### config.mk
export PLATFORM = asap7
export DESIGN_NAME = alu_sequencer
export DESIGN_NICKNAME = d
export VERILOG_FILES = /design/src/rtl/alu_sequencer_pkg.sv /design/src/rtl/alu_sequencer_regfile.sv /design/src/rtl/alu_sequencer.sv
export SDC_FILE = /design/constraint.sdc
export NUM_CORES = 1
export LEC_CHECK = 0
export BUFFER_PORTS_ARGS = -buffer_cell BUFx2_ASAP7_75t_R
export CAP_MARGIN = 20
export CORE_ASPECT_RATIO = 0.75
export CORE_MARGIN = 1.5
export CORE_UTILIZATION = 38
export CORNER = WC
export CTS_CLUSTER_SIZE = 10
export DETAILED_ROUTE_END_ITERATION = 10
export GPL_TIMING_DRIVEN = 0
export SLEW_MARGIN = 0
export SYNTH_ARGS = -nofsm -noshare
export SYNTH_HDL_FRONTEND = slang
export SYNTH_SLANG_ARGS = --single-unit
### constraint.sdc
# times in ps, capacitances in fF
create_clock -name clk -period 840 [get_ports clk]
set_clock_uncertainty 10 [all_clocks]
set_input_delay 168 -clock clk [delete_from_list [all_inputs] [get_ports clk]]
set_output_delay 168 -clock clk [all_outputs]
set_load 0.5 [all_outputs]
### src/rtl/alu_sequencer_pkg.sv
// ---------------------------------------------------------------------------
// alu_sequencer_pkg
//   Definitions shared by the ALU sequencer and the ALU it drives:
//   - DATA_W       : register / operand width
//   - OP_*         : 4-bit ALU function codes (identical to the ALU funct field)
//   - state_t      : sequencer FSM state encoding
//   - instr_t      : latched instruction fields that do not depend on NREG
//   - is_supported_op() : true for every function code the sequencer issues
// ---------------------------------------------------------------------------
package alu_sequencer_pkg;

  localparam int unsigned DATA_W = 8;

  localparam logic [3:0] OP_XOR = 4'b0001;
  localparam logic [3:0] OP_OR  = 4'b0010;
  localparam logic [3:0] OP_AND = 4'b0011;
  localparam logic [3:0] OP_SUB = 4'b0100;
  localparam logic [3:0] OP_ADD = 4'b0101;
  localparam logic [3:0] OP_CMP = 4'b0110;
  localparam logic [3:0] OP_SHR = 4'b0111;
  localparam logic [3:0] OP_SH  = 4'b1010;
  localparam logic [3:0] OP_SHL = 4'b1110;

  // Explicit 2-bit encoding keeps the state values identical to the
  // legacy localparam assignment.
  typedef enum logic [1:0] {
    IDLE    = 2'd0,
    ISSUE   = 2'd1,
    CAPTURE = 2'd2
  } state_t;

  typedef struct packed {
    logic [3:0]        op;
    logic              imm_sel;
    logic [DATA_W-1:0] imm;
  } instr_t;

  function automatic logic is_supported_op(input logic [3:0] code);
    case (code)
      OP_ADD, OP_SUB, OP_SHL, OP_SHR, OP_XOR,
      OP_AND, OP_OR, OP_CMP, OP_SH: return 1'b1;
      default:                      return 1'b0;
    endcase
  endfunction

endpackage

### src/rtl/alu_sequencer_regfile.sv
// ---------------------------------------------------------------------------
// regfile
//   NREG x DATA_W register file.
//   Ports:
//     clk, reset         : clock, asynchronous active-high reset (clears all)
//     we, waddr, wdata   : synchronous write port
//     raddr_a / rdata_a  : combinational read port A
//     raddr_b / rdata_b  : combinational read port B
//     dbg_addr / dbg_data: combinational debug read port
// ---------------------------------------------------------------------------
module regfile
  import alu_sequencer_pkg::*;
#(
  parameter  int unsigned NREG = 8,
  localparam int unsigned AW   = $clog2(NREG)
) (
  input  logic              clk,
  input  logic              reset,
  input  logic              we,
  input  logic [AW-1:0]     waddr,
  input  logic [DATA_W-1:0] wdata,
  input  logic [AW-1:0]     raddr_a,
  output logic [DATA_W-1:0] rdata_a,
  input  logic [AW-1:0]     raddr_b,
  output logic [DATA_W-1:0] rdata_b,
  input  logic [AW-1:0]     dbg_addr,
  output logic [DATA_W-1:0] dbg_data
);

  logic [DATA_W-1:0] mem [NREG];

  always_ff @(posedge clk or posedge reset) begin
    if (reset) begin
      for (int unsigned i = 0; i < NREG; i++) begin
        mem[i] <= '0;
      end
    end else if (we) begin
      mem[waddr] <= wdata;
    end
  end

  assign rdata_a  = mem[raddr_a];
  assign rdata_b  = mem[raddr_b];
  assign dbg_data = mem[dbg_addr];

endmodule

### src/rtl/alu_sequencer.sv
// ---------------------------------------------------------------------------
// alu_sequencer
//   Three-state (IDLE -> ISSUE -> CAPTURE) sequencer that accepts one
//   register/immediate instruction, drives an external registered ALU for a
//   single cycle and writes the ALU result (or the compare flag) back.
//   Ports:
//     clk, reset                 : clock, asynchronous active-high reset
//     instr_valid / instr_ready  : instruction handshake (ready only in IDLE)
//     op, rd, rs, imm_sel, imm   : instruction fields
//     alu_en, alu_funct,
//     alu_x, alu_y               : ALU request, non-zero only in ISSUE
//     alu_result, alu_cmp        : registered ALU outputs, consumed in CAPTURE
//     done                       : retirement pulse (CAPTURE, or ISSUE for a bad op)
//     err                        : retirement pulse for an unsupported op
//     flag                       : compare flag register
//     dbg_addr / dbg_data        : combinational register read-back
// ---------------------------------------------------------------------------
module alu_sequencer
  import alu_sequencer_pkg::*;
#(
  parameter  int unsigned NREG = 8,
  localparam int unsigned AW   = $clog2(NREG)
) (
  input  logic              clk,
  input  logic              reset,
  input  logic              instr_valid,
  output logic              instr_ready,
  input  logic [3:0]        op,
  input  logic [AW-1:0]     rd,
  input  logic [AW-1:0]     rs,
  input  logic              imm_sel,
  input  logic [DATA_W-1:0] imm,
  output logic              alu_en,
  output logic [3:0]        alu_funct,
  output logic [DATA_W-1:0] alu_x,
  output logic [DATA_W-1:0] alu_y,
  input  logic [DATA_W-1:0] alu_result,
  input  logic              alu_cmp,
  output logic              done,
  output logic              err,
  output logic              flag,
  input  logic [AW-1:0]     dbg_addr,
  output logic [DATA_W-1:0] dbg_data
);

  state_t            state_q;
  state_t            state_d;
  instr_t            instr_q;
  logic [AW-1:0]     rd_q;
  logic [AW-1:0]     rs_q;
  logic              accept;
  logic              supported;
  logic              reg_we;
  logic [DATA_W-1:0] rdata_a;
  logic [DATA_W-1:0] rdata_b;

  assign instr_ready = (state_q == IDLE);
  assign accept      = instr_valid && instr_ready;
  assign supported   = is_supported_op(instr_q.op);

  regfile #(
    .NREG (NREG)
  ) u_regfile (
    .clk      (clk),
    .reset    (reset),
    .we       (reg_we),
    .waddr    (rd_q),
    .wdata    (alu_result),
    .raddr_a  (rd_q),
    .rdata_a  (rdata_a),
    .raddr_b  (rs_q),
    .rdata_b  (rdata_b),
    .dbg_addr (dbg_addr),
    .dbg_data (dbg_data)
  );

  always_comb begin
    state_d = state_q;
    case (state_q)
      IDLE:    if (accept) state_d = ISSUE;
      ISSUE:   state_d = supported ? CAPTURE : IDLE;
      CAPTURE: state_d = IDLE;
      default: state_d = IDLE;
    endcase
  end

  always_ff @(posedge clk or posedge reset) begin
    if (reset) begin
      state_q <= IDLE;
      instr_q <= '0;
      rd_q    <= '0;
      rs_q    <= '0;
      flag    <= 1'b0;
    end else begin
      state_q <= state_d;
      if (accept) begin
        instr_q <= '{op: op, imm_sel: imm_sel, imm: imm};
        rd_q    <= rd;
        rs_q    <= rs;
      end
      if (state_q == CAPTURE && instr_q.op == OP_CMP) begin
        flag <= alu_cmp;
      end
    end
  end

  // Operands come straight from the register file in ISSUE, so rd==rs sees
  // the pre-write value on both ports. Everything is gated by state, which
  // makes reset clear these outputs immediately.
  always_comb begin
    alu_en    = 1'b0;
    alu_funct = '0;
    alu_x     = '0;
    alu_y     = '0;
    done      = 1'b0;
    err       = 1'b0;
    reg_we    = 1'b0;
    case (state_q)
      ISSUE: begin
        if (supported) begin
          alu_en    = 1'b1;
          alu_funct = instr_q.op;
          alu_x     = rdata_a;
          alu_y     = instr_q.imm_sel ? instr_q.imm : rdata_b;
        end else begin
          done = 1'b1;
          err  = 1'b1;
        end
      end
      CAPTURE: begin
        done   = 1'b1;
        reg_we = (instr_q.op != OP_CMP);
      end
      default: ;
    endcase
  end

endmodule

==> impl_metrics.yaml, run 1 <==
floorplanning:
  std_cell_rows: 48
  pin_count: 67
  dieArea_um2: 332
  floorplan.core_area_um2: 227
  chipHeight_um: 16.2
  floorplan.initialDensity_pct: 38.8
  dieWidth_um: 20.6
sta:
  fin_setup_tns_ps: 0
  fin_crit_sh_pct: 85.6
  maxSlewViolCount: 0
  tightest_slew_ps: 113
  report.final.hold_viol_count: 0
  count_of_final_setup_violators: 0
  worst_slew_margin_pct: 64.8
  post-route-min-period_ps: 719
  clock.fmax_ghz: 1.39
  rsz0062_at_grt: "false"
worst_setup_path:
  worstReg2RegStart: "rd_q[2]$_DFFE_PP0P_"
  worstPathRequired_ps: 662
  setup.reg_to_reg.worst_slack_ps: 388
  timing.reg2reg.worst_path_depth: 6
  timing.critical_path.from_type: "register"
  critical_path.reg2reg.endpoint: "u_regfile.mem[28]$_DFFE_PP0P_"
  critical_path_class: "reg -> out"
  setup.worst_path.end_class: "primary output"
  critPathMaxFanout: 10
  timing.critical_path.arrival_ps: 541
drt:
  finalWirelength_um: 2490
  drc_errors: 0
  antenna_left: 0
  drt-pass1-iter-count: 4
  wl_per_cell_um: 2.63
  num_vias: 7057
  drt_first_iter_violations: 150
  avgViaCountPerCell: 7.47
worst_hold_path:
  hold_class: "in -> async"
cts:
  cts_inserted_buffers: 9
  cts_max_level: 3
  post_cts_hold_buffer_count: 0
  cts_resized: 0
  clock_tree.buffer_depth: 2
  post-cts-setup-buffers: 0
  cts_root_buf: "BUFx4"
  tritoncts: "done"
  worst_skew_pair.late_latency_ps: 101
  clock_sinks: 86
  clkSlewWorstSetupHoldPaths_ps: 47
global_routing:
  grt.total_usage_pct: 8.92
  wire_length_of_the_first_global_routing_pass_um: 3650
  grt_max_degree: 35
  grt_pass1_vias: 5978
  grt_remaining_overflow: 0
logic_synthesis:
  yosys_warnings: 1
  synthesis.area_per_instance_um2: 0.128
  netlist_top_cells_area: "DFFASRHQNx1 37%, NAND2x1 16%, OA21x2 11%"
  synth.cell_area_um2: 87.9
  synth_top_cell_area_share_pct: 37.1
  syn_inst_count: 684
  yosysSeqAreaShare_pct: 37.1
  synth_top_area_cell: "DFFASRHQNx1"
  synth-seq-cells: 86
  synth_cell_type_count: 28
placement:
  finalWeightedCongestion: 0.618
  place.detailed.hpwl_um: 1880
  io_buffers: 62
cells_and_area:
  nNetsFinal: 878
  final_layout_size_suffix_gt1_share_pct: 39.7
  n_antenna_cell: 0
  area.growth.synth_to_final_pct: 15.8
power:
  total_power_uw: 657
  total_leakage_power_uw: 1.03
  p_per_area_mw_per_mm2: 6460
  vdd_drop_max_uv: 1280
flow_run:
  cap_violations: 0
run_status:
  outcome: "finished, final reports clean"
-- cell type report --
cell class	count	area, um^2
fillers	1255	125
multi-input cells	477	46.3
flip-flops and latches	86	32.6
plain buffers	56	6.05
repair buffers	64	5.16
tie cells	86	3.76
inverters	64	2.90
well taps	96	2.80
clock inverters	7	1.21
clock buffers	9	0.919
-- critical path, cell delays in order (launching register included) --
cell	delay, ps
DFFASRHQNx1	128
INVx1	42
BUFx2	58
OA211x2	63
OR3x1	51
AND3x1	32
OA21x2	37
BUFx2	28
-- where the power goes --
| part | total, uW | switching, uW | internal [uW] |
|---|---|---|---|
| logic | 369 | 164 | 204 |
| registers | 228 | 66.8 | 161 |
| clock network | 60.6 | 40.4 | 20.2 |
| total | 657 | 271 | 385 |
-- flip-flops by register name, indices dropped and copies added, names as in the netlist --
register / count
instr_q: 13
rs_q: 3
state_q: 2
rd_q: 3
flag: 1
u_regfile.mem: 64
-- how the worst max path moves through the flow --
stage,startpoint,endpoint,cells after the start
after floorplan,reset,flag$_DFFE_PP0P_,1
after detailed placement,dbg_addr[0],dbg_data[5],7
after global routing,rs_q[2]$_DFFE_PP0P_,alu_y[5],7
final,rs_q[2]$_DFFE_PP0P_,alu_y[5],7
after global placement,reset,instr_q[4]$_DFFE_PP0P_,2
after CTS,rs_q[2]$_DFFE_PP0P_,alu_y[5],7
-- cells in the mapped netlist (all sizes together) --
master	number
AND3	19
OR5	4
OA21	99
OR2	2
AOI211	4
AOI22	1
BUF	56
AO21	30
NAND2	161
OR4	6
AO22	2
AND2	13
TIEHI	1
OAI21	1
OA211	75
OR3	36
NOR2	20
INV	64
DFFASRHQN	86
OAI22	2
AND4	2
-- layer usage --
layer  up-vias  GRT usage [%]  wire length [um]
M6           0              0                 1
M3         518           14.9              1020
M5           2           1.74                57
M1        2549              -                 -
M2        3934           24.0              1120
M4          54           3.24               291
M7           -              0                 0
-- stage by stage --
stage	hold slack, ps	std cells	worst slack (ps)	instance area [um^2]	util (%)
floorplan	89.4	769	263	91.6	-
global placement	92.3	927	97.2	98.9	43.6
detailed placement	92.5	929	213	99.6	43.9
CTS	63.3	945	115	102	44.9
global route	58.1	945	97.2	102	44.9
finish	67.6	945	121	102	44.9
-- cell families after synthesis --
| kind of cell | share of synthesized area (%) |
|---|---|
| compound gates | 26.2 |
| buf+inv | 10.1 |
| flops | 37.1 |
| other cells | 0.0498 |
| simple gates | 26.5 |
-- cell usage in the layout, fill, tap and decap left out, types with 19 or more instances in the layout --
master         n
AO21x1        30
TIEHIx1       86
BUFx2         89
NAND2x1      161
OA211x2       75
OR3x1         36
NOR2x1        20
AND3x1        19
OA21x2        99
INVx1         59
DFFASRHQNx1   86
No activity file was read; power rests on OpenSTA's default activity.
==> inputs of run 2 (changes only) <==
--- a/config.mk
+++ b/config.mk
@@ -5,6 +5,7 @@
 export SDC_FILE = /design/constraint.sdc
 export NUM_CORES = 1
 export LEC_CHECK = 0
+export ABC_AREA = 1
 export BUFFER_PORTS_ARGS = -buffer_cell BUFx2_ASAP7_75t_R
 export CAP_MARGIN = 20
 export CORE_ASPECT_RATIO = 0.75
==> run 2 against run 1 <==
Against the previous run: critical path depth unchanged; maximum frequency up 4.1%; register-to-register slack better by 43 ps; final cell count up 12%; synthesized area up 17%; clock power up 8.1%; global-route usage up 0.46 points; combinational power up 24%; setup slack better by 28 ps; largest cell class unchanged.
==> impl_metrics.yaml, run 2 <==
run_status:
  outcome: "finished, final reports clean"
global_routing:
  grt.total_usage_pct: 9.38
  grt_pass1_vias: 6853
  wire_length_of_the_first_global_routing_pass_um: 4280
  grt_remaining_overflow: 0
  grt_max_degree: 37
sta:
  hold_slack_ps: 68.8
  tightest_slew_ps: 176
  fin_crit_sh_pct: 82.2
  count_of_final_setup_violators: 0
  fin_setup_tns_ps: 0
  post-route-min-period_ps: 691
  rsz0062_at_grt: "false"
  worst_slew_margin_pct: 45.1
  clock.fmax_ghz: 1.45
  maxSlewViolCount: 0
  report.final.hold_viol_count: 0
worst_setup_path:
  setup.worst_path.end_class: "primary output"
  worstReg2RegStart: "rd_q[0]$_DFFE_PP0P_"
  critical_path_class: "reg -> out"
  worstPathRequired_ps: 662
  timing.reg2reg.worst_path_depth: 6
  critical_path.reg2reg.endpoint: "u_regfile.mem[53]$_DFFE_PP0P_"
  setup.reg_to_reg.worst_slack_ps: 432
  worst_setup_path_startpoint: "rs_q[2]$_DFFE_PP0P_"
  timing.critical_path.arrival_ps: 513
  timing.critical_path.from_type: "register"
  critPathMaxFanout: 10
cts:
  post-cts-setup-buffers: 0
  clock_tree.buffer_depth: 2
  tritoncts: "done"
  cts_inserted_buffers: 9
  clkSlewWorstSetupHoldPaths_ps: 39
  cts_resized: 0
  clock_sinks: 86
  worst_skew_pair.late_latency_ps: 98
  cts_root_buf: "BUFx4"
  post_cts_hold_buffer_count: 0
  cts_max_level: 3
floorplanning:
  std_cell_rows: 52
  chipHeight_um: 17.2
  dieWidth_um: 22.0
  floorplan.core_area_um2: 266
  floorplan.initialDensity_pct: 38.6
  dieArea_um2: 379
  pin_count: 67
placement:
  io_buffers: 56
  place.detailed.hpwl_um: 2280
  finalWeightedCongestion: 0.625
logic_synthesis:
  synth_top_cell_area_share_pct: 31.7
  netlist_top_cells_area: "DFFASRHQNx1 32%, NAND2x1 14%, AO21x1 11%"
  synth_cell_type_count: 27
  synth-seq-cells: 86
  yosysSeqAreaShare_pct: 31.7
  count_leader_synth: "NAND2x1"
  syn_inst_count: 792
  synthArstFlopShare_pct: 100
  synthesis.area_per_instance_um2: 0.130
  synth.top_cells.by_count: "166 x NAND2x1, 126 x AO21x1, 87 x AOI21x1"
  synth.cell_area_um2: 103
  synth_top_area_cell: "DFFASRHQNx1"
  yosys_warnings: 1
  dominantRegCellSynth: "DFFASRHQNx1"
worst_hold_path:
  hold_class: "in -> async"
drt:
  wl_per_cell_um: 2.79
  finalWirelength_um: 2940
  drt_first_iter_violations: 179
  antenna_left: 0
  drt-pass1-iter-count: 4
  num_vias: 7953
  drc_errors: 0
  avgViaCountPerCell: 7.54
cells_and_area:
  n_antenna_cell: 0
  nNetsFinal: 980
  fillCellCount: 1419
  final_layout_size_suffix_gt1_share_pct: 18.8
  multiInputGateArea_um2: 61.0
  layout.cells.most_common: "NAND2x1"
  layout_common_cells: "166 x NAND2x1, 126 x AO21x1, 87 x AOI21x1"
  registers.top_by_ff_count: "u_regfile.mem"
  area.growth.synth_to_final_pct: 13.2
  register_area_um2: 32.6
  largest_register_ffs: 64
  final_core_utilization_pct: 43.7
  largest_registers: "u_regfile.mem (64), instr_q (13)"
power:
  total_leakage_power_uw: 1.04
  p_per_area_mw_per_mm2: 6480
  vdd_drop_max_uv: 2180
flow_run:
  cap_violations: 0
## run 2: cell count changes after synthesis, moves of 5 or more
cell	delta
AO21x1	+96
OA21x2	-93
AOI21x1	+87
OA211x2	-75
NAND3x1	+64
NOR2x1	+36
OR3x1	-36
OAI21x1	+19
INVx1	-18
BUFx3	+9
AND3x1	+8
AOI22x1	+7
NAND2x1	+5
NAND2x2	+5
## run 2: power by group
group	total, uW	internal [uW]	switching, uW
clock	65.5	33.6	31.9
sequential	230	164	65.5
combinational	458	184	273
total	754	382	370
## run 2: layout make-up
| class | count | share of cell area (%) |
|---|---|---|
| multi-input cells | 591 | 52.4 |
| plain buffers | 66 | 5.88 |
| inverters | 48 | 2.02 |
| flip-flops and latches | 86 | 28.0 |
| clock buffers | 15 | 1.65 |
| clock inverters | 1 | 0.0752 |
| well taps | 104 | 2.61 |
| repair buffers | 58 | 4.06 |
| tie cells | 86 | 3.23 |
## run 2: cells by family after synthesis
kind of cell / count (synthesis) / synth area share, %
and+or+nand+nor: 335 / 33.5
AOI/OAI and AO/OA: 256 / 25.8
buffers and inverters: 114 / 8.89
DFF: 86 / 31.7
other: 1 / 0.0426
## run 2: how the worst max path moves through the flow
stage,slack (ps),cells past startpoint,to
floorplan,263,1,flag$_DFFE_PP0P_
global placement,94,2,u_regfile.mem[27]$_DFFE_PP0P_
detailed placement,205,6,dbg_data[1]
CTS,150,7,alu_y[7]
global route,130,7,alu_y[7]
finish,149,7,alu_y[7]
## run 2: per-stage QoR
stage,setup slack [ps],power (uW),instances,cell area [um^2]
final,149,754,1055,116
after global routing,130,782,1055,116
after CTS,150,752,1055,116
after detailed placement,205,688,1039,114
after global placement,93.6,685,1037,114
after floorplan,263,598,877,107
## run 2: worst max-delay path, stage by stage, from the launching register on
cell	delay [ps]
DFFASRHQNx1	95
BUFx3	55
INVx1	96
AOI21x1	46
NAND2x1	39
NAND2x1	25
AOI21x1	20
BUFx2	31
## run 2: layer usage
metal  share of wire, %  wire length [um]  global-route usage, %
M2                   43              1260                   24.6
M3                   43              1280                   16.4
M4                   11               324                   3.27
M5                  2.6                77                   1.82
M6                0.068                 2                      0
M7                    0                 0                      0
==> inputs of run 3 (changes only) <==
==> constraint.sdc (replaced) <==
# times in ps, capacitances in fF
create_clock -name clk -period 600 [get_ports clk]
set_clock_uncertainty 10 [all_clocks]
set_input_delay 120 -clock clk [delete_from_list [all_inputs] [get_ports clk]]
set_output_delay 120 -clock clk [all_outputs]
set_load 0.5 [all_outputs]
==> run 3 against run 2 <==
Against the previous run: clock power grew 40%; global-route usage increased by 0.076 points; utilization up 1.4 points; highest routed layer unchanged; critical path type unchanged; setup slack lost 140 ps; final area up 3.1%; worst hold slack got worse by 48 ps; critical path depth increased by 2; count of clock-buffer cells in the layout unchanged; sequential share of layout area decreased by 0.85 points; die area is the same; register-to-register slack got worse by 280 ps.
==> impl_metrics.yaml, run 3 (synthesis results as in run 2) <==
run_status:
  outcome: "finished, final reports clean"
sta:
  tightest_slew_ps: 163
  post-route-min-period_ps: 587
  report.final.hold_viol_count: 0
  fin_crit_sh_pct: 97.8
  rsz0062_at_grt: "true"
  clock.fmax_ghz: 1.70
  count_of_final_setup_violators: 0
  worst_slew_margin_pct: 49.1
  maxSlewViolCount: 0
cts:
  worst_skew_pair.late_latency_ps: 98
  cts_max_level: 3
  clock_tree.buffer_depth: 2
  cts_root_buf: "BUFx4"
  clkSlewWorstSetupHoldPaths_ps: 38
  clock_sinks: 86
  tritoncts: "done"
  cts_inserted_buffers: 9
drt:
  drt-pass1-iter-count: 3
  wl_per_cell_um: 2.76
  drc_errors: 0
  drt_first_iter_violations: 157
  finalWirelength_um: 2990
  avgViaCountPerCell: 7.49
  num_vias: 8114
  wl_m4_um: 338
  route.layer.m2.wl_um: 1270
  antenna_left: 0
  dr_wl_m3_um: 1300
worst_setup_path:
  critPathMaxFanout: 6
  worstPathBufferInverterCount: 4
  critical-path-top-delay-family: "buffers and inverters"
  worstReg2RegStart: "instr_q[10]$_DFFE_PP0P_"
  timing.critical_path.arrival_ps: 457
  timing.critical_path.from_type: "register"
  cp_common_cell: "AOI21x1"
  setup.worst_path.end_class: "primary output"
  cp_slowest_cell: "DFFASRHQNx1"
  critical_path_class: "reg -> out"
  worstPathRequired_ps: 470
  timing.reg2reg.worst_path_depth: 9
  critical_path.reg2reg.endpoint: "u_regfile.mem[55]$_DFFE_PP0P_"
  crit_path_cell_trace: "BUFx3 > INVx3 > BUFx6f > AOI21x1 > AOI21x1 > NAND2x1 > NAND2x1 > AOI21x1 > BUFx3"
  setup.reg_to_reg.worst_slack_ps: 149
  slowest_delay_ps: 115
cells_and_area:
  area.growth.synth_to_final_pct: 16.7
  final_core_utilization_pct: 45.1
  post-route-cell-area_um2: 120
  largest_registers: "u_regfile.mem (64), instr_q (13)"
  final_layout_size_suffix_gt1_share_pct: 21.9
  n_antenna_cell: 0
  final_cell_count_no_fill: 1083
  layout_common_cells: "162 x NAND2x1, 126 x AO21x1, 98 x BUFx2"
  nNetsFinal: 1008
  largest_register_ffs: 64
  layout.cells.most_common: "NAND2x1"
  registers.top_by_ff_count: "u_regfile.mem"
global_routing:
  grt.total_usage_pct: 9.45
  grt_pass1_vias: 6949
  grt_remaining_overflow: 0
  grt_max_degree: 37
  wire_length_of_the_first_global_routing_pass_um: 4320
floorplanning:
  pin_count: 67
  chipHeight_um: 17.2
  std_cell_rows: 52
  dieWidth_um: 22.0
  floorplan.initialDensity_pct: 38.6
  floorplan.core_area_um2: 266
  dieArea_um2: 379
placement:
  placedInstanceArea_um2: 114
  finalWeightedCongestion: 0.625
  place.detailed.hpwl_um: 2280
  dpl.cell_count: 1039
  io_buffers: 56
power:
  total_leakage_power_uw: 1.11
  vdd_drop_max_uv: 3060
  p_per_area_mw_per_mm2: 9200
flow_run:
  cap_violations: 0
worst_hold_path:
  hold_class: "in -> async"
==> run 3: cell type report <==
class                   count  area [um^2]
plain buffers              66         7.74
clock buffers              15         1.92
clock inverters             1       0.0875
fillers                  1411          146
inverters                  48         2.46
multi-input cells         591         61.3
flip-flops and latches     86         32.6
well taps                 104         3.03
tie cells                  86         3.76
repair buffers             85         6.97
repair inverters            1       0.0583
==> run 3: how the worst max path moves through the flow <==
stage,startpoint,to,cells after the start
after floorplan,reset,flag$_DFFE_PP0P_,1
after global placement,reset,u_regfile.mem[27]$_DFFE_PP0P_,2
after detailed placement,dbg_addr[1],dbg_data[1],6
after CTS,rs_q[1]$_DFFE_PP0P_,alu_y[2],9
after global routing,rs_q[0]$_DFFE_PP0P_,alu_y[7],9
final,rs_q[0]$_DFFE_PP0P_,alu_y[7],9
==> run 3: per-layer routing <==
metal,vias up,part of all wire (%),track usage [%]
M4,77,11,3.22
M3,524,44,16.6
M1,2902,-,-
M2,4609,43,24.8
M7,-,0,0
M5,2,2.4,1.82
M6,0,0.067,0
==> run 3: report_power, final <==
part | total, uW | internal [uW] | switching, uW
combinational | 690 | 292 | 397
sequential | 322 | 230 | 91.9
clock | 91.5 | 47.0 | 44.5
total | 1100 | 569 | 533
==> run 3: repair_timing <==
| action | in CTS | in global routing |
|---|---|---|
| hold buffers | 0 | 0 |
| pin swaps | 2 | 8 |
| setup buffers | 13 | 13 |
| resized for setup | 20 | 25 |
| gates cloned | 2 | 0 |
| setup endpoints to repair | 17 | 16 |
| endpoints found under the hold margin | 0 | 0 |
==> run 3: metrics by stage <==
step	total power [uW]	setup WS (ps)	hold WS [ps]	TNS (ps)
CTS	1080	1.22	18.3	0
detailed placement	963	61.5	93.1	0
floorplan	837	70.8	90.6	0
global route	1140	-7.00	13.4	-20.9
finish	1100	13.3	20.8	0
global placement	959	-98.4	93.0	-7709
